===== src/rtl/mv_mdio_scheduler.sv =====
// MDIO transaction scheduler: arbitrates host requests and autonomous PHY status polls onto one MDIO master.
// The poller is compiled in only when MDIO_POLL_EN is defined.
//
// state     | meaning
// IDLE      | nothing in flight; pick the host slot first, else a pending poll
// ISSUE     | one-cycle read/write request pulse to the MDIO master
// WAIT_BUSY | waiting for the master to raise mdio_rw_busy
// WAIT_DONE | waiting for the master to drop mdio_rw_busy
// COMPLETE  | capture read data, signal completion
module mv_mdio_scheduler #(
   parameter logic [23:0] POLL_PERIOD = 24'd1250000,
   parameter logic [7:0]  POLL_REG    = 8'd1,
   parameter logic [3:0]  LINK_BIT    = 4'd2,
   parameter logic [15:0] TIMEOUT     = 16'd1023
) (
   input  logic        clock,
   input  logic        reset_n,
   input  logic        host_rd_req,
   input  logic        host_wr_req,
   input  logic [7:0]  host_reg,
   input  logic [15:0] host_wr_data,
   output logic [15:0] host_rd_data,
   output logic        host_done,
   output logic        host_busy,
   output logic        host_err,
   output logic        mdio_rd_request,
   output logic        mdio_wr_request,
   output logic [7:0]  mdio_register,
   output logic [15:0] mdio_wr_data,
   input  logic        mdio_rw_busy,
   input  logic [15:0] mdio_rd_data,
   output logic        link_up,
   output logic [15:0] poll_data
);

   typedef enum logic [2:0] {
      IDLE      = 3'd0,
      ISSUE     = 3'd1,
      WAIT_BUSY = 3'd2,
      WAIT_DONE = 3'd3,
      COMPLETE  = 3'd4
   } state_t;

   state_t      state, state_nxt;
   logic        slot_valid, slot_wr;
   logic [7:0]  slot_reg;
   logic [15:0] slot_data;
   logic        cur_host, cur_wr;
   logic [15:0] tmo_cnt;
   logic        poll_pending;
   logic        host_done_q, host_err_q;
   logic        start_host, start_poll, tmo_load, tmo_hit, host_finish;
   logic        host_any, host_accept, host_drop;

   // host_done_q extends busy by one cycle so a pulse landing on the done cycle is still refused
   assign host_busy   = slot_valid | host_done_q;
   assign host_done   = host_done_q;
   assign host_err    = host_err_q;
   assign host_any    = host_rd_req | host_wr_req;
   assign host_accept = host_any & ~host_busy;
   assign host_drop   = (host_any & host_busy) | (host_rd_req & host_wr_req);

   always_ff @(posedge clock or negedge reset_n) begin
      if (!reset_n) state <= IDLE;
      else          state <= state_nxt;
   end

   always_comb begin
      state_nxt       = state;
      start_host      = 1'b0;
      start_poll      = 1'b0;
      tmo_load        = 1'b0;
      tmo_hit         = 1'b0;
      mdio_rd_request = 1'b0;
      mdio_wr_request = 1'b0;
      case (state)
         IDLE: begin
            if (slot_valid) begin
               start_host = 1'b1;
               state_nxt  = ISSUE;
            end else if (poll_pending) begin
               start_poll = 1'b1;
               state_nxt  = ISSUE;
            end
         end
         ISSUE: begin
            mdio_wr_request = cur_wr;
            mdio_rd_request = ~cur_wr;
            tmo_load        = 1'b1;
            state_nxt       = WAIT_BUSY;
         end
         WAIT_BUSY: begin
            if (mdio_rw_busy) begin
               tmo_load  = 1'b1;
               state_nxt = WAIT_DONE;
            end else if (tmo_cnt == 16'd0) begin
               tmo_hit   = 1'b1;
               state_nxt = IDLE;
            end
         end
         WAIT_DONE: begin
            if (!mdio_rw_busy) begin
               state_nxt = COMPLETE;
            end else if (tmo_cnt == 16'd0) begin
               tmo_hit   = 1'b1;
               state_nxt = IDLE;
            end
         end
         COMPLETE: state_nxt = IDLE;
         default:  state_nxt = IDLE;
      endcase
      host_finish = cur_host & ((state == COMPLETE) | tmo_hit);
   end

   always_ff @(posedge clock or negedge reset_n) begin
      if (!reset_n) begin
         slot_valid    <= 1'b0;
         slot_wr       <= 1'b0;
         slot_reg      <= '0;
         slot_data     <= '0;
         cur_host      <= 1'b0;
         cur_wr        <= 1'b0;
         mdio_register <= '0;
         mdio_wr_data  <= '0;
         host_rd_data  <= '0;
         host_done_q   <= 1'b0;
         host_err_q    <= 1'b0;
         tmo_cnt       <= '0;
      end else begin
         if (host_accept) begin
            slot_valid <= 1'b1;
            slot_wr    <= host_wr_req;
            slot_reg   <= host_reg;
            slot_data  <= host_wr_data;
         end else if (host_finish) begin
            slot_valid <= 1'b0;
         end
         host_done_q <= host_finish;
         host_err_q  <= host_drop | (tmo_hit & cur_host);
         if (start_host) begin
            cur_host      <= 1'b1;
            cur_wr        <= slot_wr;
            mdio_register <= slot_reg;
            mdio_wr_data  <= slot_data;
         end else if (start_poll) begin
            cur_host      <= 1'b0;
            cur_wr        <= 1'b0;
            mdio_register <= POLL_REG;
            mdio_wr_data  <= '0;
         end
         if (host_finish && !cur_wr)
            host_rd_data <= tmo_hit ? 16'hFFFF : mdio_rd_data;
         // down-counter gives exactly TIMEOUT cycles in each wait phase
         if (tmo_load)
            tmo_cnt <= TIMEOUT - 16'd1;
         else if (tmo_cnt != 16'd0)
            tmo_cnt <= tmo_cnt - 16'd1;
      end
   end

`ifdef MDIO_POLL_EN
   logic [23:0] poll_cnt;
   logic        poll_wrap;

   assign poll_wrap = (poll_cnt == POLL_PERIOD - 24'd1);

   always_ff @(posedge clock or negedge reset_n) begin
      if (!reset_n) begin
         poll_cnt     <= '0;
         poll_pending <= 1'b0;
         link_up      <= 1'b0;
         poll_data    <= '0;
      end else begin
         poll_cnt <= poll_wrap ? 24'd0 : poll_cnt + 24'd1;
         // a wrap on the same cycle as the clear re-arms the poll rather than losing it
         if (poll_wrap)
            poll_pending <= 1'b1;
         else if (state == ISSUE && !cur_host)
            poll_pending <= 1'b0;
         if (state == COMPLETE && !cur_host) begin
            poll_data <= mdio_rd_data;
            link_up   <= mdio_rd_data[LINK_BIT];
         end else if (tmo_hit && !cur_host) begin
            link_up <= 1'b0;
         end
      end
   end
`else
   logic unused_poll_cfg;

   assign poll_pending    = 1'b0;
   assign link_up         = 1'b0;
   assign poll_data       = 16'h0000;
   assign unused_poll_cfg = ^{POLL_PERIOD, LINK_BIT};
`endif

endmodule


===== config.mk =====
export PLATFORM = ihp-sg13g2
export DESIGN_NAME = mv_mdio_scheduler
export DESIGN_NICKNAME = d
export VERILOG_FILES = /design/src/rtl/mv_mdio_scheduler.sv
export SDC_FILE = /design/constraint.sdc
export NUM_CORES = 1
export LEC_CHECK = 0
export BUFFER_PORTS_ARGS = -buffer_cell sg13g2_buf_2
export CAP_MARGIN = 20
export CORE_UTILIZATION = 53
export DETAILED_ROUTE_END_ITERATION = 12
export MAX_ROUTING_LAYER = Metal4
export PLACE_DENSITY = 0.81
export RECOVER_POWER = 25
export REMOVE_ABC_BUFFERS = 1
export SETUP_SLACK_MARGIN = 0.2
export SLEW_MARGIN = 20
export SYNTH_ARGS = -nofsm -noshare
export SYNTH_HDL_FRONTEND = slang
export SYNTH_SLANG_ARGS = --single-unit

===== constraint.sdc =====
create_clock -name clock -period 1.3 [get_ports clock]
set_input_delay 0.065 -clock clock [delete_from_list [all_inputs] [get_ports clock]]
set_output_delay 0.065 -clock clock [all_outputs]
set_load 0.005 [all_outputs]

==> results of run 1 <==
-- layout by cell type, fill, tap and decap left out, drive strengths merged, types with 12 or more instances in the layout --
cell type	instances
inv	32
mux2	52
dfrbpq	89
o21ai	44
dlygate4sd3	44
nand2b	12
a22oi	17
tielo	17
nand2	12
buf	173
-- worst max-delay path, stage by stage, from the launching register on --
cell and delay, ns:
dfrbpq_2 0.19, nor4_2 0.21, and4_1 0.24, buf_2 0.11
buf_8 0.08, nand4_1 0.10, a21oi_1 0.10
-- final cells by class --
| class | instances | area, um2 | area share |
|---|---|---|---|
| Clock buffer | 17 | 392 | 0.0409 |
| Clock inverter | 7 | 38.1 | 0.00397 |
| Inverter | 25 | 138 | 0.0144 |
| Multi-Input combinational cell | 202 | 2460 | 0.256 |
| Sequential cell | 89 | 4370 | 0.456 |
| Tie cell | 17 | 123 | 0.0129 |
| Timing Repair Buffer | 200 | 2070 | 0.216 |
-- layer usage --
layer | vias up | global-route usage | part of all wire | wire length (um)
Metal1 | 1670 | - | - | -
Metal2 | 1614 | 0.256 | 0.57 | 8880
Metal5 | - | - | 0 | 0
Metal4 | 0 | 0.000789 | 0.047 | 726
Metal3 | 143 | 0.119 | 0.38 | 5840
-- power by group through the flow --
stage               clock network [mW]  logic, mW  registers, mW
global placement                     0       2.08           5.45
floorplan                            0       1.37           5.39
finish                            1.63       2.31           5.49
detailed placement                   0       2.17           5.50
global route                      1.76       2.51           5.57
CTS                               1.66       2.28           5.47
-- cell families (layout without fill, tap and decap cells) --
family / Yosys count / count (layout)
mux: 52 / 52
other cells: 1 / 17
xor+xnor: 1 / 1
compound gates: 75 / 75
simple gates: 74 / 74
flops: 89 / 89
buf+inv: 60 / 249
-- worst max path at each step --
stage                                  end       start  depth (start not counted)
after CTS                  host_rd_data[0]    state[0]                          5
after global placement    host_rd_data[13]  tmo_cnt[1]                          5
after floorplan               slot_data[0]  slot_valid                          3
after detailed placement   host_rd_data[0]  tmo_cnt[1]                          5
after global routing           tmo_cnt[14]  tmo_cnt[3]                          6
final                          tmo_cnt[14]  tmo_cnt[3]                          6
-- what timing repair did --
action | 4_1_cts | 5_1_grt
pin swaps | 4 | 14
hold buffers | 44 | 0
resized for setup | 9 | 31
setup endpoints to repair | 45 | 70
hold endpoints to repair | 47 | 0
setup buffers | 12 | 8
-- stage by stage --
step	worst slack [ns]	area [um2]	utilization
floorplan	-0.269	7030	-
global placement	0.124	8190	0.622
detailed placement	0.0334	8200	0.622
CTS	0.200	9460	0.718
global route	0.0385	9590	0.728
finish	0.122	9590	0.728
==> reports/metrics.cfg, run 1 <==
[placement]
dp_cells=469
portBuffers=89
globalplace.congestion=0.662
hpwl_um=10900

[die]
die_height_um=152
std_cell_rows=30
pin_count=107
core-area_um2=13200
initial_core_util=0.547
nWellTaps=0
die_x_um=152
die-area_um2=23000

[grt]
grt_pass1_wl_um=23900
grt_pass1_vias=3466
antenna_found_initial=0
grt_overflow=0
grt_usage=0.125
grt_start_max_net_pins=17

[clock_tree]
tritoncts=built
clock-root-buffer=buf_4
cts.sinks=89
clk_pin_slew_ns=0.04
htree_levels=4
cts_buffers=17
clock_path_buffers=2
insertion_delay_ns=0.33

[sta]
tightest_slew_ns=0.331
finalCriticalPeriod_ns=1.18
drv_fanout=1
rsz0062_at_grt=true
fin_crit_sh=0.906
maxSlewHeadroom=0.868
tns_ns=0
clock.fmax_mhz=849
setup_violations=0
slew_viol_final=0
final_hold_viol_count=0
worst_hold_slack_ns=0.284
fin_skew_ns=0.00574

[synthesis]
synthMuxAreaShare=0.131
synth_compound_gate_area_share=0.101
synth_ff_type=dfrbpq_1
synth.avg_cell_area_um2=20.5
synth_comb_area_leader=multiplexers
synth_seq_cells=89
yosysMostFrequentCell=dfrbpq_1
synth-simple-area-share=0.0999
synth_cell_type_count=30
synth_xor_area_frac=0.00201
synth_top_area_frac=0.605
syn_area_um2=7210
ys_seq_area_frac=0.605
synth_area_leader_cell=dfrbpq_1
synth_cells=352
ys_top_cells_by_count=89 x dfrbpq_1, 52 x mux2_1, 44 x o21ai_1, 31 x buf_1, 25 x inv_1
synth_warnings=1
synth.area.top_cells=dfrbpq_1 60%, mux2_1 13%, o21ai_1 5.5%

[setup_path]
cp.required_ns=1.49
reg2regPathDepth=6
r2r-start=tmo_cnt[3]
critPathKind=reg2reg
r2r_end=tmo_cnt[14]
path_max_fanout=7
setup.worst_path.end_class=register
r2r_slack_ns=0.12
crit_path_start_kind=register
cp.arrival_ns=1.37

[finish]
fillers=540
diodes=0
fin_cells=557
final_nets=597
synthToLayoutAreaGrowth_pct=33.1
final_layout_size_suffix_gt1_frac=0.201

[pwr]
power_mw=9.42
peakVddDrop_mv=26.9
power_switching_mw=2.11
pwr-share-comb=0.245
p_seq_frac=0.583
internal-power_mw=7.31
power_density_nw_per_um2=982
p_sw_frac=0.224
p_clk_frac=0.172
leakagePower_nw=305

[outcome]
violations=fanout limit
status=finished with violations

[route]
drtIter0Drc=321
wl_per_cell_um=27.7
drc=0
drtAntennaViolNets=0
via_count=3427
dr.pass1.iters=5
viasPerCell=6.15
wirelength_um=15400

[worst_hold_path]
hold_depth=3
worstHoldStart=host_reg[5]
min_to=slot_reg[5]
hold_path.class=in2reg

[flow_run]
drv_cap=0

Power figures use the tool's default switching activity.
==> run 2: changes to the inputs <==
- GPL_TIMING_DRIVEN: default -> 0
==> run 2 against run 1 <==
Against the previous run: the flow still finishes with violations (fanout limit); routed wire length up 0.75%; non-clock buffer count down 6; worst hold slack worse by 0.23 ns; power up 1.7%; largest power group unchanged; register-to-register slack about the same; final cell count down 1.1%; critical path type unchanged; sequential power about the same; combinational power up 6%.
==> reports/metrics.cfg, run 2 (synthesis gave the netlist of run 1 again) <==
[route]
drtAntennaViolNets=0
viasPerCell=6.06
wirelength_um=15600
via_count=3338
wl_per_cell_um=28.2
dr.pass1.iters=4
drtIter0Drc=209
drc=0

[setup_path]
crit_slowest_cell=dfrbpq_1
crit_family=buffers and inverters
setup.worst_path.end_class=register
cp.arrival_ns=1.40
cp_slowest_stage_delay_ns=0.23
worstSetupPathDepth=7
crit_path_start_kind=register
r2r_end=host_rd_data[7]
crit_path_end=host_rd_data[7]
reg2regPathDepth=7
path_cells=nand2b_1 -> buf_4 -> or3_1 -> buf_2 -> buf_4 -> o21ai_1 -> a22oi_1
r2r_slack_ns=0.11
path_buf_inv=3
r2r-start=state[0]
path_common_cell=buf_4
critPathKind=reg2reg
crit_start=state[0]
cp.required_ns=1.51
path_max_fanout=8

[die]
die_x_um=152
die_height_um=152
std_cell_rows=30
initial_core_util=0.547
core-area_um2=13200
pin_count=107
nWellTaps=0
die-area_um2=23000

[worst_hold_path]
hold_path.class=in2reg

[outcome]
violations=fanout limit
status=finished with violations

[finish]
diodes=0
postLayoutCoreUtil=0.731
fillers=498
seqCellArea_um2=4380
multiInputGateArea_um2=2430
final_layout_size_suffix_gt1_frac=0.270
final_nets=591
layout_common_cells=100 x buf_2, 80 x dfrbpq_1, 52 x mux2_1
stdcell_area_um2=9630
final_common_cell=buf_2
synthToLayoutAreaGrowth_pct=33.6

[sta]
drv_fanout=1
fin_crit_sh=0.916
finalCriticalPeriod_ns=1.19
tightest_slew_ns=0.318
maxSlewHeadroom=0.873
slew_viol_final=0
final_hold_viol_count=0
setup_violations=0
rsz0062_at_grt=true
tns_ns=0
clock.fmax_mhz=839
worst_hold_slack_ns=0.0496
fin_skew_ns=0.00353
setup_ws_ns=0.109

[clock_tree]
cts_buffers=17
cts.sinks=89
tritoncts=built
htree_levels=4
clock-root-buffer=buf_4
clk_pin_slew_ns=0.03
clock_path_buffers=2
insertion_delay_ns=0.34

[placement]
portBuffers=89
placed_area_um2=8090
pre_cts_slack_ns=-0.490
hpwl_um=10500
globalplace.congestion=0.676

[pwr]
power_density_nw_per_um2=995
leakagePower_nw=315
peakVddDrop_mv=20.1

[grt]
grt_pass1_wl_um=23700
grt_pass1_vias=3465
grt_usage=0.125
grt_overflow=0
antenna_found_initial=0
grt_start_max_net_pins=17

[flow_run]
drv_cap=0

==> run 2: worst min path at each step <==
stage	cells after the start	start	to	slack, ns
6_report	4	host_rd_req	host_err	0.05
5_1_grt	4	host_rd_req	host_err	0.04
4_1_cts	4	host_rd_req	host_err	0.005
3_5_place_dp	2	host_reg[4]	slot_reg[4]	0.26
3_3_place_gp	2	host_wr_data[10]	slot_data[10]	0.25
2_1_floorplan	0	reset_n	cur_host	0.16
==> run 2: what timing repair did <==
item	CTS	global route
hold endpoints to repair	43	0
pin swaps	12	10
hold buffers	43	0
setup buffers	19	8
resized for setup	33	18
endpoints found under the setup margin	67	64
==> run 2: area by class of cell <==
class / instances / share of cell area
flip-flops and latches: 89 / 0.454
multi-input cells: 202 / 0.252
repair buffers: 194 / 0.222
clock buffers: 17 / 0.0407
inverters: 25 / 0.0141
tie cells: 17 / 0.0128
clock inverters: 7 / 0.00396
==> run 2: through the flow <==
step                power (mW)  cells
floorplan                 6.76    333
global placement          7.54    422
detailed placement        7.67    457
CTS                       9.50    543
global route              9.99    551
finish                    9.58    551
==> run 2: where the power goes <==
| group | total (mW) | internal, mW | switching (mW) |
|---|---|---|---|
| clock | 1.63 | 0.944 | 0.685 |
| combinational | 2.46 | 1.42 | 1.05 |
| sequential | 5.49 | 5.08 | 0.405 |
| total | 9.58 | 7.44 | 2.14 |
==> run 2: per-layer routing <==
metal / wire length (um) / track usage / vias to the layer above
Metal4: 538 / 0.00335 / 0
Metal2: 8790 / 0.242 / 1582
Metal5: 0 / - / -
Metal3: 6230 / 0.128 / 92
Metal1: - / - / 1664
==> run 2: tightest hold or removal path, cell delays in order <==
cell and delay, ns:
buf_2 0.07, nand2_1 0.04, a21o_1 0.12, o21ai_1 0.05
==> run 3: changes to the inputs <==
- CTS_BUF_LIST: default -> sg13g2_buf_16
- GPL_TIMING_DRIVEN: 0 -> default
==> run 3 against run 2 <==
Against the previous run: the flow still finishes with violations (fanout limit); largest power group unchanged; sequential power barely moved; via count is 2.5% lower; maximum frequency rose by 3.8%; clock-buffer cell count unchanged.
==> reports/metrics.cfg, run 3 (synthesis gave the netlist of run 1 again) <==
[clock_tree]
cts_buffers=17
clock_path_buffers=2
tritoncts=built
clock-root-buffer=buf_16
htree_levels=4
insertion_delay_ns=0.21
clk_pin_slew_ns=0.02
cts.sinks=89

[setup_path]
r2r_slack_ns=0.15
path_max_fanout=5
critPathKind=reg2reg
r2r_end=host_rd_data[4]
setup.worst_path.end_class=register
crit_path_start_kind=register
r2r-start=tmo_cnt[0]
cp.required_ns=1.38
cp.arrival_ns=1.23
reg2regPathDepth=7

[sta]
tightest_slew_ns=0.333
setup_violations=0
rsz0062_at_grt=true
drv_fanout=1
maxSlewHeadroom=0.867
tns_ns=0
final_hold_viol_count=0
slew_viol_final=0
clock.fmax_mhz=872
finalCriticalPeriod_ns=1.15
fin_skew_ns=0.00805
fin_crit_sh=0.883

[grt]
use_metal4=0.00118
grt_start_max_net_pins=17
antenna_found_initial=0
grtUsagemetal2=0.243
grt_pass1_wl_um=22800
grt_busiest_layer=Metal2
grt_pass1_vias=3304
grt_usage=0.119
grt_use_metal3=0.114
grt_overflow=0

[die]
die_x_um=152
initial_core_util=0.547
std_cell_rows=30
die-area_um2=23000
pin_count=107
nWellTaps=0
die_height_um=152
core-area_um2=13200

[worst_hold_path]
hold_depth=2
worstHoldStart=host_reg[5]
hold_path.class=in2reg
min_to=slot_reg[5]

[placement]
portBuffers=89
dp_cells=469
hpwl_um=10900
globalplace.congestion=0.662

[route]
wl_per_cell_um=28.5
viasPerCell=6.32
drc=0
wirelength_um=14700
drtIter0Drc=221
dr.pass1.iters=4
drtAntennaViolNets=0
via_count=3253

[finish]
layout_common_cells=85 x buf_2, 83 x dfrbpq_1, 67 x buf_1
synthToLayoutAreaGrowth_pct=28.4
final_nets=555
diodes=0
fin_cells=515
final_common_cell=buf_2
final_layout_size_suffix_gt1_frac=0.245

[outcome]
status=finished with violations
violations=fanout limit

[pwr]
power_density_nw_per_um2=1130
leakagePower_nw=323
peakVddDrop_mv=35.9
power_mw=10.5

[flow_run]
drv_cap=0

-- run 3: through the flow --
stage	setup WS, ns	cell area [um2]	hold WS (ns)	util
finish	0.153	9260	0.0420	0.703
global route	0.0909	9260	0.0185	0.703
CTS	0.183	9130	0.0209	0.693
detailed placement	0.0334	8200	0.256	0.622
global placement	0.124	8190	0.253	0.622
floorplan	-0.269	7030	0.162	-
-- run 3: worst max-delay path, cell delays in order, from the launching register on --
cell and delay (ns):
dfrbpq_2 0.20, nor4_2 0.21, and4_1 0.20, nand3_1 0.10
buf_4 0.12, buf_1 0.07, buf_1 0.06, a22oi_1 0.07
-- run 3: timing repair --
| action | 4_1_cts | 5_1_grt |
|---|---|---|
| hold buffers | 0 | 0 |
| setup endpoints to repair | 45 | 71 |
| resized for setup | 7 | 23 |
| pin swaps | 5 | 13 |
| setup buffers | 14 | 8 |
-- run 3: layer usage --
| metal | part of all wire | wire length [um] |
|---|---|---|
| Metal5 | 0 | 0 |
| Metal4 | 0.035 | 509 |
| Metal3 | 0.39 | 5670 |
| Metal2 | 0.58 | 8510 |
-- run 3: where the power goes --
group          internal [mW]  switching, mW  total, mW
combinational           1.27          0.989       2.26
clock                   1.90          0.834       2.74
sequential              5.09          0.404       5.49
-- run 3: worst max path at each step --
stage / slack (ns) / depth (start not counted) / start / to
3_5_place_dp: 0.03 / 5 / tmo_cnt[1] / host_rd_data[0]
6_report: 0.15 / 7 / tmo_cnt[0] / host_rd_data[4]
3_3_place_gp: 0.12 / 5 / tmo_cnt[1] / host_rd_data[13]
5_1_grt: 0.09 / 9 / tmo_cnt[0] / tmo_cnt[5]
2_1_floorplan: -0.27 / 3 / slot_valid / slot_data[0]
4_1_cts: 0.18 / 6 / tmo_cnt[0] / host_rd_data[0]
-- run 3: layout make-up --
cell class | count | area, um2
clock buffer | 17 | 771
clock inverter | 7 | 38.1
fill | 562 | 3910
inverter | 25 | 138
multi-input combinational | 202 | 2450
sequential | 89 | 4370
tie | 17 | 123
timing repair buffer | 158 | 1370
